**src/rtl/riscv_defines.sv**
```systemverilog
// Shared RV32I decode constants for the hazard pipe and the forwarding unit.
package riscv_defines;

  typedef enum logic [6:0] {
    OPC_R      = 7'b0110011,
    OPC_I      = 7'b0010011,
    OPC_LOAD   = 7'b0000011,
    OPC_STORE  = 7'b0100011,
    OPC_BRANCH = 7'b1100011
  } opcode_e;

  localparam logic [31:0] RV_NOP = 32'h0000_0013;

  localparam int unsigned OPC_MSB = 6;
  localparam int unsigned RD_LSB  = 7;
  localparam int unsigned RD_MSB  = 11;
  localparam int unsigned RS1_LSB = 15;
  localparam int unsigned RS1_MSB = 19;
  localparam int unsigned RS2_LSB = 20;
  localparam int unsigned RS2_MSB = 24;

  function automatic logic [6:0] opc_of(input logic [31:0] inst);
    return inst[OPC_MSB:0];
  endfunction

  function automatic logic [4:0] rd_of(input logic [31:0] inst);
    return inst[RD_MSB:RD_LSB];
  endfunction

  function automatic logic [4:0] rs1_of(input logic [31:0] inst);
    return inst[RS1_MSB:RS1_LSB];
  endfunction

  function automatic logic [4:0] rs2_of(input logic [31:0] inst);
    return inst[RS2_MSB:RS2_LSB];
  endfunction

endpackage

```
**src/rtl/riscv_hazard_detect.sv**
```systemverilog
// Combinational load-use compare between the ID and EX stage instructions.
module riscv_hazard_detect
  import riscv_defines::*;
(
  input  logic [31:0] inst_s2,
  input  logic [31:0] inst_s3,
  output logic        load_use_stall
);

  logic       uses_rs1;
  logic       uses_rs2;
  logic [4:0] load_rd;
  logic       unused_bits;

  always_comb begin
    uses_rs1 = 1'b0;
    uses_rs2 = 1'b0;
    case (opc_of(inst_s2))
      OPC_R, OPC_STORE, OPC_BRANCH: begin
        uses_rs1 = 1'b1;
        uses_rs2 = 1'b1;
      end
      OPC_I, OPC_LOAD: uses_rs1 = 1'b1;
      default: ;
    endcase
  end

  assign load_rd = rd_of(inst_s3);

  // x0 as destination never creates a real dependency
  assign load_use_stall = (opc_of(inst_s3) == OPC_LOAD) && (load_rd != '0) &&
                          ((uses_rs1 && (load_rd == rs1_of(inst_s2))) ||
                           (uses_rs2 && (load_rd == rs2_of(inst_s2))));

  assign unused_bits = ^{inst_s2, inst_s3};

endmodule

```
**src/rtl/riscv_hazard_pipe.sv**
```systemverilog
// Instruction-tracking stage registers with load-use bubbles, flush, freeze and perf counters.
module riscv_hazard_pipe
  import riscv_defines::*;
#(
  parameter logic [31:0] NOP_INST = RV_NOP,
  parameter int unsigned CNT_W    = 16
) (
  input  logic             clk,
  input  logic             rst_n,
  input  logic [31:0]      inst_s1,
  input  logic             flush,
  input  logic             mem_stall,
  output logic [31:0]      inst_s2,
  output logic [31:0]      inst_s3,
  output logic [31:0]      inst_s4,
  output logic [31:0]      inst_s5,
  output logic             pc_we,
  output logic             load_use_stall,
  output logic [CNT_W-1:0] stall_cnt,
  output logic [CNT_W-1:0] flush_cnt
);

  logic [31:0]      inst_s2_q, inst_s2_d;
  logic [31:0]      inst_s3_q, inst_s3_d;
  logic [31:0]      inst_s4_q, inst_s4_d;
  logic [31:0]      inst_s5_q, inst_s5_d;
  logic [CNT_W-1:0] stall_cnt_q, stall_cnt_d;
  logic [CNT_W-1:0] flush_cnt_q, flush_cnt_d;

  riscv_hazard_detect u_hazard_detect (
    .inst_s2        (inst_s2_q),
    .inst_s3        (inst_s3_q),
    .load_use_stall (load_use_stall)
  );

  always_comb begin
    inst_s2_d   = inst_s2_q;
    inst_s3_d   = inst_s3_q;
    inst_s4_d   = inst_s4_q;
    inst_s5_d   = inst_s5_q;
    stall_cnt_d = stall_cnt_q;
    flush_cnt_d = flush_cnt_q;
    if (!mem_stall) begin
      // flush discards any coincident load-use bubble
      if (flush) begin
        inst_s2_d = NOP_INST;
        inst_s3_d = NOP_INST;
        inst_s4_d = inst_s3_q;
        inst_s5_d = inst_s4_q;
        if (flush_cnt_q != '1) flush_cnt_d = flush_cnt_q + CNT_W'(1);
      end else if (load_use_stall) begin
        inst_s3_d = NOP_INST;
        inst_s4_d = inst_s3_q;
        inst_s5_d = inst_s4_q;
        if (stall_cnt_q != '1) stall_cnt_d = stall_cnt_q + CNT_W'(1);
      end else begin
        inst_s2_d = inst_s1;
        inst_s3_d = inst_s2_q;
        inst_s4_d = inst_s3_q;
        inst_s5_d = inst_s4_q;
      end
    end
  end

  always_ff @(posedge clk or negedge rst_n) begin
    if (!rst_n) begin
      inst_s2_q   <= NOP_INST;
      inst_s3_q   <= NOP_INST;
      inst_s4_q   <= NOP_INST;
      inst_s5_q   <= NOP_INST;
      stall_cnt_q <= '0;
      flush_cnt_q <= '0;
    end else begin
      inst_s2_q   <= inst_s2_d;
      inst_s3_q   <= inst_s3_d;
      inst_s4_q   <= inst_s4_d;
      inst_s5_q   <= inst_s5_d;
      stall_cnt_q <= stall_cnt_d;
      flush_cnt_q <= flush_cnt_d;
    end
  end

  assign inst_s2   = inst_s2_q;
  assign inst_s3   = inst_s3_q;
  assign inst_s4   = inst_s4_q;
  assign inst_s5   = inst_s5_q;
  assign stall_cnt = stall_cnt_q;
  assign flush_cnt = flush_cnt_q;
  assign pc_we     = ~mem_stall & (flush | ~load_use_stall);

endmodule

```
**config.mk**
```make
export PLATFORM = asap7
export DESIGN_NAME = riscv_hazard_pipe
export DESIGN_NICKNAME = d
export VERILOG_FILES = /design/src/rtl/riscv_defines.sv /design/src/rtl/riscv_hazard_detect.sv /design/src/rtl/riscv_hazard_pipe.sv
export SDC_FILE = /design/constraint.sdc
export NUM_CORES = 1
export LEC_CHECK = 0
export ABC_AREA = 1
export BUFFER_PORTS_ARGS = -buffer_cell BUFx3_ASAP7_75t_R
export CAP_MARGIN = 40
export CORE_ASPECT_RATIO = 1.1
export CORE_MARGIN = 1.5
export CORE_UTILIZATION = 30
export CORNER = TC
export CTS_CLUSTER_DIAMETER = 25
export CTS_CLUSTER_SIZE = 8
export DETAILED_ROUTE_END_ITERATION = 6
export HOLD_SLACK_MARGIN = 15.0
export SLEW_MARGIN = 15
export SYNTH_ARGS = -nofsm -noshare
export SYNTH_HDL_FRONTEND = slang
export SYNTH_SLANG_ARGS = --single-unit
```
**constraint.sdc**
```tcl
# times in ps, capacitances in fF
create_clock -name clk -period 480 [get_ports clk]
set_clock_uncertainty 10 [all_clocks]
set_input_delay 72 -clock clk [delete_from_list [all_inputs] [get_ports clk]]
set_output_delay 72 -clock clk [all_outputs]
set_load 3 [all_outputs]
```
==> results of run 1 <==
[metal layers]
metal  up-vias  track usage, %  part of all wire, %
M2        4761           14.99                   39
M5           2           2.190                  4.2
M4         136           2.484                  8.2
M1        3204               -                    -
M3         418           13.58                   49
M6           0               0                    0
M7           -               0                    0
[sequential cells by signal, indices dropped and copies added (netlist names)]
name       count
inst_s2       32
inst_s3       32
inst_s4       32
inst_s5       32
flush_cnt     16
stall_cnt     16
[per-stage QoR]
| stage | cell area (um2) | instances | setup slack (ps) |
|---|---|---|---|
| floorplan | 128.9 | 983 | 142.3 |
| global placement | 148.3 | 1306 | 116.5 |
| detailed placement | 148.6 | 1307 | 111.2 |
| CTS | 159.3 | 1405 | 32.67 |
| global route | 159.4 | 1407 | 22.12 |
| finish | 159.4 | 1407 | 40.64 |
[path summary, 6_finish.rpt]
| path | from | to | slack, ps | depth (start not counted) |
|---|---|---|---|---|
| max | inst_s3[11] | pc_we | 41 | 7 |
| max reg2reg | inst_s3[11] | inst_s3[12] | 104 | 7 |
| min reg2reg | inst_s2[31] | inst_s3[31] | 49 | 1 |
| min in group clk | inst_s1[1] | inst_s2[1] | 29 | 5 |
| min | rst_n | inst_s5[25] | 25 | 3 |
| max in group asynchronous | rst_n | inst_s2[28] | 282 | 4 |
[layout make-up]
type | count | area [um2]
inverters | 177 | 8.034
repair buffers | 281 | 24.04
well taps | 154 | 4.491
fillers | 1989 | 239.1
multi-input cells | 443 | 49.32
clock buffers | 19 | 3.776
clock inverters | 13 | 2.085
tie cells | 160 | 6.998
flip-flops and latches | 160 | 60.65
[kinds of logic after synthesis]
logic type / share of synthesized area (%)
compound gates: 17.20
xor+xnor: 3.204
buf+inv: 9.780
flops: 49.74
other cells: 0.03587
simple gates: 20.04
[synthesized netlist by cell type]
library cell,count
NAND3x1,37
XNOR2x1,4
INVx4,3
AO21x1,68
NOR3x1,7
XOR2x2,15
OA22x2,1
INVx2,10
AOI21x1,19
AND2x2,11
BUFx3,12
BUFx2,24
AND3x1,7
AO22x1,2
XNOR2x2,5
DFFASRHQNx1,160
BUFx6f,3
NOR3x2,1
NOR2x1,112
BUFx4f,2
NAND3x2,2
NAND2x1,43
INVx1,164
OAI21x1,66
AND4x1,2
BUFx8,1
TIEHIx1,1
BUFx12f,1
AOI22x1,2
NAND2x2,5
OA21x2,3
NOR2x2,3
AOI211x1,1
OAI22x1,27
[power breakdown]
part	switching (mW)	total, mW	internal [mW]
clock network	0.178	0.359	0.181
logic	0.153	0.260	0.107
registers	0.0352	0.351	0.316
[tightest hold or removal path, cell delays in order]
cell and delay (ps):
BUFx2 13, BUFx2 16, BUFx4f 58
[cells in the final DEF, fill, tap and decap left out, types with 15 or more instances in the layout]
cell type,instances
BUFx3,207
AOI21x1,19
XOR2x2,15
BUFx10,18
BUFx2,68
AO21x1,68
INVx1,163
DFFASRHQNx1,160
OAI22x1,27
NAND2x1,43
OAI21x1,66
NOR2x1,112
NAND3x1,37
TIEHIx1,160
[repair_timing]
item	in CTS	in global routing
setup buffers	0	0
endpoints found under the setup margin	0	0
hold buffers	66	2
hold endpoints to repair	93	4
==> run_results.csv, run 1 <==
group,metric,value,unit
clocking,cts_resized,0,
floorplanning,row_count,77,
logic_synthesis,synth.area.top_cells,"DFFASRHQNx1 (50%), NOR2x1 (8.0%), OAI21x1 (6.3%)",
routing,dr.first_iter.drc_count,113,
status,outcome,"complete, no violations",
routing,routed-wl-m4,242,um
worst_setup_path,criticalPathCategory,"flip-flop to output port",
worst_setup_path,setup.worst_path.start_class,"flip-flop",
sta,fin_setup_tns,0,ps
worst_setup_path,critical-path-top-delay-family,"flip-flops",
logic_synthesis,post_syn_area_per_cell,0.1480,um2
grt,track_usage,6.781,%
place,finalWeightedCongestion,0.5384,
grt,maximum_number_of_pins_on_one_net_before_global_route_repair,77,
routing,detail_routed_net_length_per_standard_cell,2.092,um
cells_and_area,drive_above_1_share,29.77,%
cells_and_area,antenna_cells_inserted,0,
place,place.detailed.hpwl,2279,um
routing,dr_total_vias,8521,
worst_setup_path,cp_num_buf_inv,1,
routing,total_wirelength_of_the_detailed_routed_design,2944,um
cells_and_area,num-nets-final,1276,
cells_and_area,syn_to_final_growth,30.71,%
clocking,htree_levels,4,
sta,measured_slew_at_the_worst_slew_check_pin,242.5,ps
worst_setup_path,critical_path.slowest_cell,"DFFASRHQNx1",
clocking,cts_sinks,160,
place,placement.io_buffers,197,
logic_synthesis,yosysTopAreaCell,"DFFASRHQNx1",
clocking,cts_tree,"built",
power_and_ir_drop,cellPowerDensity,6090,nW/um2
floorplanning,i_o_pin_cnt,198,
logic_synthesis,yosysUniqueCellTypes,34,
grt,grt_pass1_wl,4496,um
sta,timing_max_transition_violations_final,0,
grt,global_route_total_overflow,0,
sta,setup_viol_count_final,0,
worst_hold_path,holdCritPathClass,"input pin to asynchronous set/reset pin",
floorplanning,placeable_area,398.5,um2
logic_synthesis,ys_ff_latch,160,
routing,drc,0,
power_and_ir_drop,finalPower,0.9707,mW
routing,ant_nets,0,
sta,grt_setup_unrepaired,"no",
routing,dr_wl_m3,1440,um
logic_synthesis,post-synth-top-area-fraction,49.74,%
worst_setup_path,critical_path_cell_by_cell,"XNOR2x1 -> NAND2x1 -> NOR3x1 -> OAI21x1 -> NOR2x2 -> NOR2x1 -> BUFx3",
power_and_ir_drop,vdd_ir_drop_max,0.002537,V
floorplanning,fp.dieW,22.22,um
sta,post-route-min-period,439.4,ps
worst_setup_path,critPathRequiredTime,398,ps
grt,via_count_of_the_first_global_routing_pass,7947,
cells_and_area,postLayoutCoreUtil,40.00,%
worst_setup_path,critPathMaxFanout,6,
run,drv_cap,0,
clocking,clockRootBuffer,"BUFx4",
routing,via_per_inst,6.056,
sta,max_freq,2276,MHz
clocking,max-clock-path-buffers,2,
logic_synthesis,yosysSeqAreaShare,49.74,%
logic_synthesis,syn_area,121.9,um2
routing,detail_route.wirelength.m2,1137,um
worst_setup_path,critical_path.endpoint_type,"output port",
floorplanning,dieArea,536.6,um2
sta,timing.final.crit_share,91.53,%
worst_setup_path,crit_path_max_incr_delay,95,ps
logic_synthesis,postSynthCellCount,824,
power_and_ir_drop,static-leakage-power,118.9,nW
floorplanning,chipHeight,24.15,um
routing,firstDrtPassIters,2,
clocking,clkTransAtPathRegs,18,ps
worst_setup_path,worst-endpoint-arrival,357,ps
clocking,clk-insertion-delay-late,89,ps
floorplanning,effective_utilization_at_floorplan,30.60,%
sta,worst_hold_slack,25.42,ps
sta,relative_max_transition_margin,24.21,%
clocking,numCtsBuffers,17,
logic_synthesis,synth.yosys.warnings,1,
sta,hold_viol,0,
Power figures use the tool's default switching activity.
==> run 2: changes to the inputs <==
--- a/constraint.sdc
+++ b/constraint.sdc
@@ -5,2 +5,2 @@
 set_output_delay 72 -clock clk [all_outputs]
-set_load 3 [all_outputs]
+set_load 1 [all_outputs]
==> run_results.csv, run 2 (same netlist as run 1, synthesis figures left out) <==
group,metric,value,unit
worst_setup_path,worst-endpoint-arrival,377,ps
sta,relative_max_transition_margin,19.10,%
floorplanning,i_o_pin_cnt,198,
cells_and_area,antenna_cells_inserted,0,
routing,routed-wl-m4,223,um
cells_and_area,register_area,60.65,um2
power_and_ir_drop,clkPwrFrac,38.3,%
worst_hold_path,holdCritPathClass,"input pin to asynchronous set/reset pin",
power_and_ir_drop,p_sw_share,34.87,%
floorplanning,row_count,77,
place,postPlaceCellArea,148.6,um2
worst_setup_path,criticalPathCategory,"flip-flop to output port",
grt,via_count_of_the_first_global_routing_pass,7901,
routing,dr_wl_m3,1444,um
clocking,clockRootBuffer,"BUFx4",
sta,worst_hold_slack,16.44,ps
grt,track_usage,6.695,%
clocking,cts_resized,0,
clocking,numCtsBuffers,17,
floorplanning,placeable_area,398.5,um2
power_and_ir_drop,cellPowerDensity,5914,nW/um2
routing,via_per_inst,6.035,
place,place.detailed.hpwl,2253,um
clocking,clkTransAtPathRegs,17,ps
cells_and_area,most-common-layout-cells,"BUFx3 (213), INVx1 (163), DFFASRHQNx1 (160), TIEHIx1 (160), NOR2x1 (112)",
routing,detail_routed_net_length_per_standard_cell,2.083,um
power_and_ir_drop,seqPwrFrac,36.8,%
grt,grt_pass1_wl,4469,um
worst_setup_path,critPathMaxFanout,24,
grt,maximum_number_of_pins_on_one_net_before_global_route_repair,75,
cells_and_area,finalInstanceArea,160.3,um2
sta,setup_viol_count_final,0,
floorplanning,chipHeight,24.15,um
clocking,htree_levels,4,
routing,detail_route.wirelength.m2,1157,um
routing,firstDrtPassIters,4,
power_and_ir_drop,static-leakage-power,121.5,nW
worst_setup_path,critical_path.endpoint_type,"output port",
grt,global_route_total_overflow,0,
worst_setup_path,critPathRequiredTime,398,ps
floorplanning,effective_utilization_at_floorplan,30.60,%
power_and_ir_drop,vdd_ir_drop_max,0.002291,V
floorplanning,dieArea,536.6,um2
run,drv_cap,0,
cells_and_area,num-nets-final,1285,
sta,timing.final.crit_share,95.55,%
floorplanning,fp.dieW,22.22,um
worst_setup_path,setup.worst_path.start_class,"flip-flop",
cells_and_area,syn_to_final_growth,31.48,%
place,placement.io_buffers,197,
clocking,max-clock-path-buffers,2,
clocking,cts_tree,"built",
routing,ant_nets,0,
power_and_ir_drop,switchingPower,0.3306,mW
place,finalWeightedCongestion,0.5348,
power_and_ir_drop,finalPower,0.9483,mW
sta,post-route-min-period,458.7,ps
routing,total_wirelength_of_the_detailed_routed_design,2950,um
cells_and_area,postLayoutCoreUtil,40.23,%
cells_and_area,mostFrequentLayoutCell,"BUFx3",
cells_and_area,area_of_the_multi_input_gates,49.32,um2
sta,fin_setup_tns,0,ps
sta,max_freq,2180,MHz
power_and_ir_drop,power_report.internal_total,0.6175,mW
cells_and_area,drive_above_1_share,30.27,%
power_and_ir_drop,combPwrFrac,24.9,%
clocking,clk-insertion-delay-late,89,ps
routing,drc,0,
sta,timing_max_transition_violations_final,0,
sta,measured_slew_at_the_worst_slew_check_pin,258.9,ps
routing,dr_total_vias,8545,
clocking,cts_sinks,160,
sta,hold_viol,0,
sta,grt_setup_unrepaired,"no",
cells_and_area,fill_cells,1997,
routing,dr.first_iter.drc_count,198,
status,outcome,"complete, no violations",
## run 2: changes by cell type in the layout (fill, tap and decap cells not counted), sizes merged
cell     delta
BUF        +11
CKINVDC     -1
INV         -1
## run 2: repair_timing
item / in CTS / in global routing
setup endpoints to repair: 0 / 1
setup buffers: 0 / 10
hold buffers: 66 / 1
endpoints found under the hold margin: 83 / 3
## run 2: routing by layer
metal | share of wire, % | global-route usage (%) | up-vias
M4 | 7.6 | 2.404 | 135
M3 | 49 | 13.36 | 434
M1 | - | - | 3224
M7 | 0 | 0 | -
M5 | 4.2 | 2.131 | 2
M2 | 39 | 14.94 | 4750
M6 | 0 | 0 | 0
## run 2: critical path: stages, from the launching register on
cell and delay (ps):
DFFASRHQNx1 65, BUFx6f 26, XNOR2x2 38, NAND2x1 16
NOR3x1 20, OAI21x1 29, BUFx6f 41, INVx1 17
BUFx3 22
## run 2: final cells by class
| class | instances | share of cell area (%) |
|---|---|---|
| clock inverters | 11 | 0.9639 |
| clock buffers | 21 | 2.592 |
| well taps | 154 | 2.801 |
| multi-input cells | 443 | 30.76 |
| flip-flops and latches | 160 | 37.83 |
| inverters | 177 | 5.010 |
| tie cells | 160 | 4.365 |
| repair buffers | 290 | 15.68 |
## run 2: path summary, 6_finish.rpt
check	startpoint	endpoint	slack, ps	cells after the start
worst min-delay path	rst_n	inst_s5[25]	16	3
min in group clk	mem_stall	inst_s4[5]	20	2
worst max register to register	inst_s2[5]	inst_s2[17]	131	10
worst max-delay path	inst_s3[10]	load_use_stall	21	8
worst min register to register	inst_s2[28]	inst_s3[28]	48	1
max in group asynchronous	rst_n	inst_s3[17]	282	4
## run 2: power groups by stage
stage	Combinational [mW]	Clock (mW)	Sequential (mW)
after floorplan	0.140	0	0.351
final	0.236	0.363	0.349
after global routing	0.251	0.382	0.352
after global placement	0.223	0	0.358
after detailed placement	0.225	0	0.358
after CTS	0.234	0.369	0.352
## run 2: stage by stage
stage                     std cells  setup slack [ps]
final                          1416             21.35
after global routing           1416             2.853
after CTS                      1405             2.830
after detailed placement       1307             100.4
after global placement         1306             103.2
after floorplan                 983             156.1
